File: config.mk
export PLATFORM = ihp-sg13g2
export DESIGN_NAME = l1_refill_ctrl
export DESIGN_NICKNAME = d
export VERILOG_FILES = /design/src/rtl/l1_refill_ctrl.sv
export SDC_FILE = /design/constraint.sdc
export NUM_CORES = 1
export LEC_CHECK = 0
export BUFFER_PORTS_ARGS = -buffer_cell sg13g2_buf_2
export CAP_MARGIN = 20
export CORE_AREA = 24 24 191 276
export DETAILED_ROUTE_END_ITERATION = 6
export DIE_AREA = 0 0 215 300
export GPL_TIMING_DRIVEN = 0
export PLACE_DENSITY = 0.95
export SLEW_MARGIN = 0
export SYNTH_ARGS = -nofsm -noshare
export SYNTH_HDL_FRONTEND = slang
export SYNTH_SLANG_ARGS = --single-unit
File: constraint.sdc
create_clock -name clk -period 17 [get_ports clk]
set_clock_uncertainty 0.05 [all_clocks]
set_input_delay 1.7 -clock clk [delete_from_list [all_inputs] [get_ports clk]]
set_output_delay 1.7 -clock clk [all_outputs]
set_load 0.005 [all_outputs]
File: src/rtl/l1_refill_ctrl.sv
// L1 refill sequencer: CPU port lookup, read-miss line refill with critical-word capture,
// write-through (no-write-allocate) writes, and saturating hit/miss counters.
module l1_refill_ctrl #(
    parameter int unsigned WORDS_PER_LINE = 8,
    parameter int unsigned CNT_W          = 32
) (
    input  logic             clk,
    input  logic             reset,
    input  logic             cpu_req,
    input  logic             cpu_we,
    input  logic [31:0]      cpu_addr,
    input  logic [31:0]      cpu_wdata,
    output logic             cpu_ready,
    output logic [31:0]      cpu_rdata,
    output logic             cpu_busy,
    output logic             cache_rd,
    output logic             cache_wr,
    output logic             cache_fill,
    output logic [31:0]      cache_addr,
    output logic [31:0]      cache_wdata,
    input  logic             cache_hit,
    input  logic [31:0]      cache_rdata,
    output logic             mem_req,
    output logic             mem_we,
    output logic [31:0]      mem_addr,
    output logic [31:0]      mem_wdata,
    input  logic             mem_gnt,
    input  logic             mem_rvalid,
    input  logic [31:0]      mem_rdata,
    output logic [CNT_W-1:0] hit_cnt,
    output logic [CNT_W-1:0] miss_cnt
);

    localparam int unsigned OFF_W = $clog2(WORDS_PER_LINE);
    localparam int unsigned LB    = OFF_W + 2;

    typedef enum logic [2:0] {
        S_IDLE, S_LOOKUP, S_CHECK, S_CWRITE, S_WMEM, S_RREQ, S_RDATA, S_DONE
    } state_t;

    state_t             state, state_d;
    logic               we_q, we_d;
    logic [31:2]        addr_q, addr_d;
    logic [31:0]        wdata_q, wdata_d;
    logic [OFF_W-1:0]   beat, beat_d;

    logic               cpu_ready_d, cpu_busy_d;
    logic [31:0]        cpu_rdata_d;
    logic               cache_rd_d, cache_wr_d, cache_fill_d;
    logic [31:0]        cache_addr_d, cache_wdata_d;
    logic               mem_req_d, mem_we_d;
    logic [31:0]        mem_addr_d, mem_wdata_d;
    logic [CNT_W-1:0]   hit_cnt_d, miss_cnt_d;

    logic [31:0]        word_addr, line_addr;
    logic [OFF_W-1:0]   word_off;
    logic               unused_addr_bits;

    assign word_addr        = {addr_q, 2'b00};
    assign line_addr        = {addr_q[31:LB], LB'(0)};
    assign word_off         = addr_q[LB-1:2];
    assign unused_addr_bits = ^cpu_addr[1:0];

    // State register
    always_ff @(posedge clk or posedge reset) begin
        if (reset) state <= S_IDLE;
        else       state <= state_d;
    end

    // Next state and next values of every registered output
    always_comb begin
        state_d       = state;
        we_d          = we_q;
        addr_d        = addr_q;
        wdata_d       = wdata_q;
        beat_d        = beat;
        cpu_ready_d   = 1'b0;
        cpu_rdata_d   = cpu_rdata;
        cache_rd_d    = 1'b0;
        cache_wr_d    = 1'b0;
        cache_fill_d  = 1'b0;
        cache_addr_d  = cache_addr;
        cache_wdata_d = cache_wdata;
        mem_req_d     = 1'b0;
        mem_we_d      = mem_we;
        mem_addr_d    = mem_addr;
        mem_wdata_d   = mem_wdata;
        hit_cnt_d     = hit_cnt;
        miss_cnt_d    = miss_cnt;

        case (state)
            S_IDLE: begin
                if (cpu_req) begin
                    we_d         = cpu_we;
                    addr_d       = cpu_addr[31:2];
                    wdata_d      = cpu_wdata;
                    cache_rd_d   = 1'b1;
                    cache_addr_d = {cpu_addr[31:2], 2'b00};
                    state_d      = S_LOOKUP;
                end
            end
            S_LOOKUP: state_d = S_CHECK;
            S_CHECK: begin
                if (cache_hit) begin
                    if (hit_cnt != {CNT_W{1'b1}}) hit_cnt_d = hit_cnt + CNT_W'(1);
                end else begin
                    if (miss_cnt != {CNT_W{1'b1}}) miss_cnt_d = miss_cnt + CNT_W'(1);
                end
                if (we_q && cache_hit) begin
                    cache_wr_d    = 1'b1;
                    cache_addr_d  = word_addr;
                    cache_wdata_d = wdata_q;
                    state_d       = S_CWRITE;
                end else if (we_q) begin
                    mem_req_d   = 1'b1;
                    mem_we_d    = 1'b1;
                    mem_addr_d  = word_addr;
                    mem_wdata_d = wdata_q;
                    state_d     = S_WMEM;
                end else if (cache_hit) begin
                    cpu_rdata_d = cache_rdata;
                    cpu_ready_d = 1'b1;
                    state_d     = S_DONE;
                end else begin
                    mem_req_d  = 1'b1;
                    mem_we_d   = 1'b0;
                    mem_addr_d = line_addr;
                    state_d    = S_RREQ;
                end
            end
            S_CWRITE: begin
                mem_req_d   = 1'b1;
                mem_we_d    = 1'b1;
                mem_addr_d  = word_addr;
                mem_wdata_d = wdata_q;
                state_d     = S_WMEM;
            end
            S_WMEM: begin
                if (mem_gnt) begin
                    cpu_ready_d = 1'b1;
                    state_d     = S_DONE;
                end else begin
                    mem_req_d = 1'b1;
                end
            end
            S_RREQ: begin
                if (mem_gnt) begin
                    beat_d  = '0;
                    state_d = S_RDATA;
                end else begin
                    mem_req_d = 1'b1;
                end
            end
            S_RDATA: begin
                if (mem_rvalid) begin
                    cache_fill_d  = 1'b1;
                    cache_addr_d  = {addr_q[31:LB], beat, 2'b00};
                    cache_wdata_d = mem_rdata;
                    beat_d        = beat + OFF_W'(1);
                    if (beat == word_off) cpu_rdata_d = mem_rdata;
                    // Last beat's fill strobe lands in DONE, alongside cpu_ready
                    if (beat == OFF_W'(WORDS_PER_LINE - 1)) begin
                        cpu_ready_d = 1'b1;
                        state_d     = S_DONE;
                    end
                end
            end
            S_DONE: state_d = S_IDLE;
        endcase

        cpu_busy_d = (state_d != S_IDLE);
    end

    // Datapath and output registers
    always_ff @(posedge clk or posedge reset) begin
        if (reset) begin
            we_q        <= 1'b0;
            addr_q      <= '0;
            wdata_q     <= '0;
            beat        <= '0;
            cpu_ready   <= 1'b0;
            cpu_rdata   <= '0;
            cpu_busy    <= 1'b0;
            cache_rd    <= 1'b0;
            cache_wr    <= 1'b0;
            cache_fill  <= 1'b0;
            cache_addr  <= '0;
            cache_wdata <= '0;
            mem_req     <= 1'b0;
            mem_we      <= 1'b0;
            mem_addr    <= '0;
            mem_wdata   <= '0;
            hit_cnt     <= '0;
            miss_cnt    <= '0;
        end else begin
            we_q        <= we_d;
            addr_q      <= addr_d;
            wdata_q     <= wdata_d;
            beat        <= beat_d;
            cpu_ready   <= cpu_ready_d;
            cpu_rdata   <= cpu_rdata_d;
            cpu_busy    <= cpu_busy_d;
            cache_rd    <= cache_rd_d;
            cache_wr    <= cache_wr_d;
            cache_fill  <= cache_fill_d;
            cache_addr  <= cache_addr_d;
            cache_wdata <= cache_wdata_d;
            mem_req     <= mem_req_d;
            mem_we      <= mem_we_d;
            mem_addr    <= mem_addr_d;
            mem_wdata   <= mem_wdata_d;
            hit_cnt     <= hit_cnt_d;
            miss_cnt    <= miss_cnt_d;
        end
    end

endmodule

==> key figures, run 1 <==
Setup path
  – Crit Path Category: in2reg
  – Startpoint types: primary input
  – Critical Path End Type: register
  – WP data required: 17.13 ns
  – Crit path DAT: 3.22 ns
  – Critical path peak fanout: 8
  – Reg-to-reg slack, setup: 14.95 ns

Route
  – Vias per std cell: 6.98
  – Avg WL per Cell: 40.7 µm
  – Routed length on Metal3: 25200 µm
  – Post-DRT Antenna Nets: 0
  – Metal2 Wirelength: 34200 µm
  – Vias post-DR: 11.0k
  – Pre-antenna DRT Iters: 4
  – Residual DRC count: 0
  – Final WL: 64300 µm
  – Starting DRT DRC Count: 784
  – DR top layer: Metal5
  – Metal4 wire length: 4850 µm

Layout
  – Commonest non-fill, non-tap cell in the layout: buf_2
  – Layout Nets: 1711
  – Antenna diodes: 0
  – Share of cells above drive strength 1: 27.5%
  – Filler Cell Count: 1600
  – Cell area after layout: 29800 µm²
  – Multi-input logic area: 8460 µm²
  – Register area: 14500 µm²
  – Area grow syn2layout: 25.5%
  – Most frequent cells in the layout: buf_2, dfrbpq_1, mux2_1, buf_1, nand2_1

Clock tree
  – TritonCTS clock tree: built
  – Number of post-CTS setup repair buffers: 0
  – CTS buffer count: 46
  – Root Driver: buf_8
  – Resized cells post-CTS: 0
  – Later-pin clock latency in the skew report: 0.31 ns
  – Clock buffer depth: 3
  – Hold-fix buffers, CTS: 0
  – Clock Pin Slew Worst Setup and Hold Paths: 0.03 ns
  – Htree depth: 3
  – Clock sink count: 296

Timing
  – Setup-failing EPs final: 0
  – RSZ-0062 raised after global routing: no
  – Final number of max-transition violations: 0
  – Period utilization: 18.2%
  – Min Tclk post-route: 3.09 ns
  – Fmax: 0.324 GHz
  – Pins over their fanout limit: 0
  – Setup TNS after final layout: 0 ns
  – Slew HR: 85.1%
  – Slew @ Worst Pin: 0.375 ns
  – Final hold violation count: 0

Global route
  – Initial antenna violation count: 0
  – Total track usage: 12.8%
  – Vias in the first global route: 10.8k
  – First-pass GRT wire length: 91600 µm
  – GRT overflow: 0
  – Largest net degree at the start of global routing: 9

Place
  – DPL Wire Length: 48300 µm
  – Placed Area: 27700 µm²
  – Placer Congestion: 0.555
  – PortBufs: 359

Floorplanning
  – Chip Width: 215 µm
  – Tapcells: 0
  – Die area: 64500 µm²
  – Num rows: 66
  – Die Height: 300 µm
  – Initial Util: 57.1%
  – Io pins: 366
  – Area of the core: 41600 µm²

Job
  – MaxCap Viol Count: 0

Worst hold path
  – Worst min path class: reg2reg

Power
  – Int Pwr: 2.07 mW
  – Maximum vdd drop: 1860 µV
  – Power share of the clock group: 21.3%
  – PnR Total Power: 2.74 mW
  – PD cells: 91.9 nW/µm²
  – Logic pwr share: 26.1%
  – Reg power frac: 52.6%
  – Sw frac: 24.4%
  – P_leak: 1010 nW
  – P_sw: 668 µW

Yosys
  – Register area share after synthesis: 61.1%
  – Synthesized-area fraction occupied by and/or/nand/nor cells: 9.94%
  – Ys Warns: 1
  – Cell variety after synth: 33
  – Synth top area cells: dfrbpq_1, mux2_1, a21oi_1
  – Syn Std Cell Area: 23700 µm²
  – Flops & latches, synth: 296
  – Largest family of logic cells by synthesized area: multiplexers
  – Ys flop type: dfrbpq_1
  – Mux cell area share after synthesis: 16.8%
  – Compound-cell area share of the yosys netlist: 6.29%
  – Post-synth top area cell: dfrbpq_1
  – Avg Cell Area, Syn: 22.3 µm²
  – Area share of the largest cell type after synthesis: 61.1%
  – XOR/XNOR Fraction of Synth Area: 2.69%
  – Synthesized instance count: 1064

Run status
  – Status: finished, final reports clean
[registers in the layout, summed over array words and instances, names as in the netlist, 3 cells and up]
| signal | flops |
|---|---|
| addr_q | 30 |
| beat | 3 |
| cache_addr | 30 |
| cache_wdata | 32 |
| cpu_rdata | 32 |
| hit_cnt | 32 |
| mem_addr | 30 |
| mem_wdata | 32 |
| miss_cnt | 32 |
| state | 3 |
| wdata_q | 32 |
[cell usage after synthesis (4+ instances only)]
cell type and count:
a22oi_1 5, nand3_1 21, or4_1 4, nor3_1 13
nand2b_1 9, nand2_1 67, a21oi_1 54, and3_1 4
buf_1 58, nor2b_1 6, o21ai_1 51, nor4_1 11
and2_1 41, xor2_1 17, nand4_1 24, dfrbpq_1 296
mux2_1 219, inv_1 25, nor4_2 5, buf_2 11
or2_1 7, and4_1 7, xnor2_1 27, nor2_1 33
buf_4 5, a21o_1 37
[worst max-delay path, cell delays in order]
cell,delay (ns)
buf_2,0.07
nand2b_1,0.18
or2_1,0.15
buf_1,0.21
o21ai_1,0.14
buf_2,0.14
buf_2,0.12
buf_1,0.25
mux2_1,0.25
[worst paths after layout]
check	start	endpoint	depth (start not counted)
worst max-delay path	cache_hit	cache_wdata[20]	9
worst min-delay path	miss_cnt[9]	miss_cnt[9]	1
worst min register to register	miss_cnt[9]	miss_cnt[9]	1
min in group asynchronous	reset	hit_cnt[21]	4
max in group asynchronous	reset	cache_addr[25]	7
worst max register to register	state[1]	cache_wdata[20]	10
[kinds of logic (layout without fill, tap and decap cells)]
group / count (synthesis) / count (layout)
compound gates: 148 / 148
xor+xnor: 44 / 44
buf+inv: 100 / 610
flops: 296 / 296
mux: 219 / 219
other cells: 1 / 4
simple gates: 256 / 256
[power groups by stage]
stage	sequential [mW]	combinational [mW]	clock, mW
global placement	1.44	0.637	0
global route	1.46	0.769	0.605
floorplan	1.42	0.383	0
CTS	1.44	0.715	0.581
finish	1.44	0.715	0.583
detailed placement	1.43	0.692	0
[metrics by stage]
step                      cells  setup slack, ns  util [%]  hold slack (ns)
final                      1577            13.91      71.6            0.235
after global routing       1577            13.90      71.6            0.242
after CTS                  1577            13.97      71.6            0.235
after detailed placement   1528            13.65      66.8            0.227
after global placement     1426             8.43      65.0            0.222
after floorplan            1067            10.05         -            0.220
[per-layer routing]
layer	vias up	track usage, %
Metal1	4984	-
Metal2	5459	34.1
Metal3	564	17.3
Metal4	4	2.00
Metal5	-	0
[cell type report]
class                      instances  area share [%]
sequential                       296            48.7
timing repair buffer             461            13.4
tie                                4          0.0975
buffer                            75            2.07
multi-input combinational        667            28.4
inverter                          25           0.457
clock buffer                      49            6.81
Power figures use the tool's default switching activity.
==> inputs of run 2 (changes only) <==
--- a/config.mk
+++ b/config.mk
@@ -7,11 +7,11 @@
 export LEC_CHECK = 0
 export BUFFER_PORTS_ARGS = -buffer_cell sg13g2_buf_2
 export CAP_MARGIN = 20
-export CORE_AREA = 24 24 191 276
+export CORE_AREA = 24 24 207 301
 export DETAILED_ROUTE_END_ITERATION = 6
-export DIE_AREA = 0 0 215 300
+export DIE_AREA = 0 0 231 325
 export GPL_TIMING_DRIVEN = 0
-export PLACE_DENSITY = 0.95
+export PLACE_DENSITY = 0.88
 export SLEW_MARGIN = 0
 export SYNTH_ARGS = -nofsm -noshare
 export SYNTH_HDL_FRONTEND = slang
==> constraint.sdc (replaced) <==
create_clock -name clk -period 2.5 [get_ports clk]
set_clock_uncertainty 0.05 [all_clocks]
set_input_delay 0.25 -clock clk [delete_from_list [all_inputs] [get_ports clk]]
set_output_delay 0.25 -clock clk [all_outputs]
set_load 0.005 [all_outputs]
==> key figures, run 2 (synthesis gave the netlist of run 1 again) <==
Floorplanning
  – Num rows: 72
  – Area of the core: 49800 µm²
  – Die Height: 325 µm
  – Chip Width: 231 µm
  – Die area: 75100 µm²
  – Initial Util: 47.7%
  – Tapcells: 0
  – Io pins: 366

Setup path
  – Critical Path End Type: register
  – CP max-delay cell: buf_1
  – Crit Path Category: reg2reg
  – CP Depth: 10
  – Reg-to-reg slack, setup: 0.50 ns
  – Critical Path Max Stage Delay: 0.30 ns
  – Crit-path cells: buf_4 -> buf_1 -> nor2b_1 -> buf_1 -> buf_1 -> buf_1 -> buf_1 -> buf_1 -> mux2_1 -> mux2_1
  – Crit path DAT: 2.13 ns
  – CP dominant cell by count: buf_1
  – Worst path top cell family by delay: buffers and inverters
  – Worst path bufs/invs: 7
  – FF-to-FF path depth: 10
  – WP data required: 2.64 ns
  – Startpoint types: register
  – Critical path peak fanout: 8

Clock tree
  – Later-pin clock latency in the skew report: 0.31 ns
  – Hold-fix buffers, CTS: 0
  – CTS buffer count: 46
  – Clock sink count: 296
  – Number of post-CTS setup repair buffers: 0
  – Htree depth: 3
  – Clock Pin Slew Worst Setup and Hold Paths: 0.03 ns
  – Clock buffer depth: 3
  – Resized cells post-CTS: 0
  – Root Driver: buf_8
  – TritonCTS clock tree: built

Timing
  – Pins over their fanout limit: 0
  – Final number of max-transition violations: 0
  – Slew HR: 85.6%
  – RSZ-0062 raised after global routing: no
  – Final hold violation count: 0
  – Fmax: 0.500 GHz
  – Setup TNS after final layout: 0 ns
  – Min Tclk post-route: 2.00 ns
  – Smallest hold slack: 0.0711 ns
  – Period utilization: 80.0%
  – Slew @ Worst Pin: 0.360 ns
  – Setup-failing EPs final: 0

Layout
  – Non-filler instance count after layout: 1573
  – Most frequent cells in the layout: buf_2, dfrbpq_1, mux2_1, buf_1, nand2_1
  – Share of cells above drive strength 1: 27.6%
  – Area grow syn2layout: 25.4%
  – Commonest non-fill, non-tap cell in the layout: buf_2
  – Antenna diodes: 0
  – Layout Nets: 1707

Worst hold path
  – Worst min path class: in2reg
  – Hold path cells: 3

Route
  – Starting DRT DRC Count: 615
  – Vias per std cell: 6.57
  – Pre-antenna DRT Iters: 4
  – Vias post-DR: 10.3k
  – Residual DRC count: 0
  – Final WL: 61100 µm
  – Avg WL per Cell: 38.9 µm
  – Post-DRT Antenna Nets: 0

Power
  – PD cells: 619 nW/µm²
  – P_leak: 1500 nW
  – Maximum vdd drop: 6050 µV

Place
  – DPL Wire Length: 48800 µm
  – Inst Count DP: 1524
  – Placer Congestion: 0.582
  – PortBufs: 359

Global route
  – First-pass GRT wire length: 88900 µm
  – Vias in the first global route: 10.7k
  – Largest net degree at the start of global routing: 9
  – Total track usage: 10.5%
  – GRT overflow: 0
  – Initial antenna violation count: 0

Job
  – MaxCap Viol Count: 0

Run status
  – Status: finished, final reports clean
-- run 2: cell types whose count changed in the layout (fill, tap and decap cells not counted) --
cell   change
buf_1      -4
inv_4      +1
inv_1      -1
-- run 2: final timing paths --
check	start	end
worst min register to register	cpu_rdata[10]	cpu_rdata[10]
worst max-delay path	state[0]	cache_addr[16]
worst min-delay path	cpu_we	we_q
min in group asynchronous	reset	wdata_q[1]
max in group asynchronous	reset	cache_addr[10]
worst max register to register	state[0]	cache_addr[16]
-- run 2: layout make-up --
type	instances	area [µm²]
inverter	25	142
fill	2354	20000
sequential	296	14500
tie	4	29.0
multi-input combinational	667	8460
buffer	75	617
timing repair buffer	457	3970
clock buffer	49	2030
-- run 2: layer usage --
layer   vias to the layer above  GRT usage [%]  wire (µm)
Metal1                     4978              -          -
Metal2                     5032           28.2      34000
Metal3                      316           15.0      24800
Metal4                        4          0.241       2360
Metal5                        -              0         12
-- run 2: worst register-to-register path, delay by kind of cell, from the launching register on --
| family | cells | stage delay (ns) |
|---|---|---|
| buffers and inverters | 7 | 1.23 |
| multiplexers | 2 | 0.35 |
| flip-flops | 1 | 0.17 |
| AND/OR/NAND/NOR | 1 | 0.07 |
-- run 2: stage by stage --
step	setup slack, ns	util, %	cell area, µm²	total power, mW
2_1_floorplan	0.700	-	23700	12.2
3_3_place_gp	0.0463	54.3	27000	14.1
3_5_place_dp	0.476	55.7	27700	14.5
4_1_cts	0.450	59.8	29700	18.5
5_1_grt	0.295	59.8	29700	19.1
6_report	0.501	59.8	29700	18.4
-- run 2: where the power goes --
group / total, mW / switching, mW / internal [mW]
Combinational: 4.76 / 2.23 / 2.53
Sequential: 9.72 / 0.767 / 8.95
Clock: 3.94 / 1.36 / 2.58
==> inputs of run 3 (changes only) <==
--- a/config.mk
+++ b/config.mk
@@ -5,13 +5,14 @@
 export SDC_FILE = /design/constraint.sdc
 export NUM_CORES = 1
 export LEC_CHECK = 0
+export ABC_AREA = 1
 export BUFFER_PORTS_ARGS = -buffer_cell sg13g2_buf_2
 export CAP_MARGIN = 20
-export CORE_AREA = 24 24 207 301
+export CORE_AREA = 24 24 208 302
 export DETAILED_ROUTE_END_ITERATION = 6
-export DIE_AREA = 0 0 231 325
+export DIE_AREA = 0 0 232 326
 export GPL_TIMING_DRIVEN = 0
-export PLACE_DENSITY = 0.88
+export PLACE_DENSITY = 0.89
 export SLEW_MARGIN = 0
 export SYNTH_ARGS = -nofsm -noshare
 export SYNTH_HDL_FRONTEND = slang
==> constraint.sdc (replaced) <==
create_clock -name clk -period 1.7 [get_ports clk]
set_clock_uncertainty 0.05 [all_clocks]
set_input_delay 0.17 -clock clk [delete_from_list [all_inputs] [get_ports clk]]
set_output_delay 0.17 -clock clk [all_outputs]
set_load 0.005 [all_outputs]
==> key figures, run 3 <==
Route
  – Metal2 Wirelength: 41700 µm
  – Metal4 wire length: 9570 µm
  – Starting DRT DRC Count: 1412
  – Pre-antenna DRT Iters: 5
  – Post-DRT Antenna Nets: 0
  – Vias post-DR: 14.5k
  – Final WL: 83100 µm
  – Avg WL per Cell: 38.8 µm
  – Routed length on Metal3: 31800 µm
  – Vias per std cell: 6.77
  – Residual DRC count: 0

Clock tree
  – CTS buffer count: 46
  – Clock sink count: 296
  – Clock Pin Slew Worst Setup and Hold Paths: 0.03 ns
  – Root Driver: buf_8
  – TritonCTS clock tree: built
  – Clock buffer depth: 3
  – Htree depth: 3
  – Later-pin clock latency in the skew report: 0.31 ns

Setup path
  – FF-to-FF path depth: 20
  – Critical Path Max Stage Delay: 0.19 ns
  – Startpoint types: register
  – WP data required: 1.84 ns
  – Crit-path cells: nand2_2 -> nor3_2 -> nand4_1 -> nor3_2 -> nand4_1 -> buf_1 -> nor3_2 -> nand4_1 -> nor3_2 -> nand4_1 -> nor2_2 -> nand3_1 -> buf_2 -> nand2_2 -> buf_8 -> buf_16 -> buf_16 -> buf_16 -> nand2_2 -> nand2_2
  – Crit Path Category: reg2reg
  – Crit path DAT: 2.53 ns
  – Critical Path End Type: register
  – Critical path peak fanout: 8
  – CP max-delay cell: dfrbpq_2

Timing
  – Final hold violation count: 0
  – RSZ-0062 raised after global routing: yes
  – Slew HR: 88.2%
  – Min Tclk post-route: 2.39 ns
  – Fmax: 0.419 GHz
  – Setup-failing EPs final: 64
  – Slew @ Worst Pin: 0.297 ns
  – Period utilization: 140%
  – Final worst slack: -0.688 ns
  – Setup TNS after final layout: -39.36 ns
  – Pins over their fanout limit: 0
  – Final number of max-transition violations: 0
  – Smallest hold slack: 0.0356 ns

Place
  – DPL Wire Length: 53400 µm
  – Placer Congestion: 0.589
  – Placed Area: 28700 µm²
  – Inst Count DP: 1891
  – PortBufs: 359
  – Pre-CTS setup slack: -1.17 ns

Floorplanning
  – Area of the core: 50000 µm²
  – Num rows: 72
  – Chip Width: 232 µm
  – Io pins: 366
  – Die Height: 326 µm
  – Initial Util: 48.9%
  – Die area: 75600 µm²
  – Tapcells: 0

Layout
  – Non-filler instance count after layout: 2139
  – Cell area after layout: 33900 µm²
  – Antenna diodes: 0
  – Area grow syn2layout: 38.8%
  – Most frequent cells in the layout: buf_2, dfrbpq_1, buf_1, inv_1, o21ai_1
  – Share of cells above drive strength 1: 28.7%
  – Final Util: 67.8%
  – Commonest non-fill, non-tap cell in the layout: buf_2
  – Layout Nets: 2273

Global route
  – First-pass GRT wire length: 117000 µm
  – Total track usage: 13.8%
  – Vias in the first global route: 13.7k
  – Largest net degree at the start of global routing: 9
  – Initial antenna violation count: 0
  – GRT overflow: 0

Yosys
  – Post-synth top area cell: dfrbpq_1
  – Syn Std Cell Area: 24400 µm²
  – Synthesized instance count: 1408
  – Flops & latches, synth: 296
  – Post-synth top cells: dfrbpq_1, nand2_1, inv_1
  – Cell variety after synth: 32
  – Most frequent cell after synthesis: dfrbpq_1
  – Synth top area cells: dfrbpq_1, nand2_1, o21ai_1
  – Ys flop type: dfrbpq_1
  – Avg Cell Area, Syn: 17.4 µm²
  – Area share of the largest cell type after synthesis: 59.3%
  – Register area share after synthesis: 59.3%
  – Ys Warns: 1

Run status
  – Status: complete, but fails checks
  – Failing checks: setup timing

Power
  – Maximum vdd drop: 15000 µV
  – P_leak: 1350 nW
  – PnR Total Power: 28.4 mW
  – PD cells: 838 nW/µm²

Worst hold path
  – Hold path cells: 3
  – Worst min path class: in2reg

Job
  – MaxCap Viol Count: 0
[run 3: cell count changes in the layout (fill, tap and decap cells not counted), moves of 41 or more]
cell	change
nand2_1	+79
and2_1	-41
buf_1	+87
inv_1	+130
o21ai_1	+98
a21oi_1	+73
nand2_2	+57
mux2_1	-151
nor2_1	+101
dlygate4sd3_1	+59
[run 3: worst paths after layout]
path | end | start | slack [ns]
min in group asynchronous | state[1] | reset | 0.41
min | wdata_q[7] | cpu_wdata[7] | 0.04
max in group asynchronous | mem_addr[15] | reset | 0.20
min reg2reg | mem_wdata[22] | mem_wdata[22] | 0.24
max | hit_cnt[0] | hit_cnt[1] | -0.69
max reg2reg | hit_cnt[0] | hit_cnt[1] | -0.69
[run 3: worst max-delay path, delay by kind of cell (launching register included)]
kind | cells | cell delay (ns)
flops | 1 | 0.19
buf+inv | 6 | 0.54
simple gates | 14 | 1.50
[run 3: final cells by class]
class	count	area, µm²
flip-flops and latches	296	14500
tie cells	4	29.0
inverters	162	914
fillers	2014	16100
clock buffers	49	2030
repair buffers	683	6990
plain buffers	77	842
multi-input cells	868	8610
[run 3: report_power, final]
part | switching, mW | internal [mW]
combinational | 4.88 | 3.79
clock | 2.14 | 3.80
sequential | 0.960 | 12.9
[run 3: per-layer routing]
layer	vias up	share of wire, %	track usage, %
Metal5	-	0.069	0
Metal4	16	12	2.75
Metal1	6281	-	-
Metal2	7092	50	36.3
Metal3	1098	38	18.2
[run 3: cells by family (layout without fill, tap and decap cells)]
family	Yosys count	count (layout)	synth area share, %
AND/OR/NAND/NOR	464	464	15.4
multiplexers	68	68	5.05
other	1	4	0.0297
AO/OA/AOI/OAI	283	283	10.6
buffers and inverters	243	971	6.47
XOR/XNOR	53	53	3.15
flip-flops	296	296	59.3
[run 3: what timing repair did]
item                                   in CTS  in global routing
pin swaps                                  42                 61
setup buffers                             149                 55
hold buffers                               56                  3
setup endpoints to repair                 243                241
gates resized for setup                   139                 91
endpoints found under the hold margin      56                  3
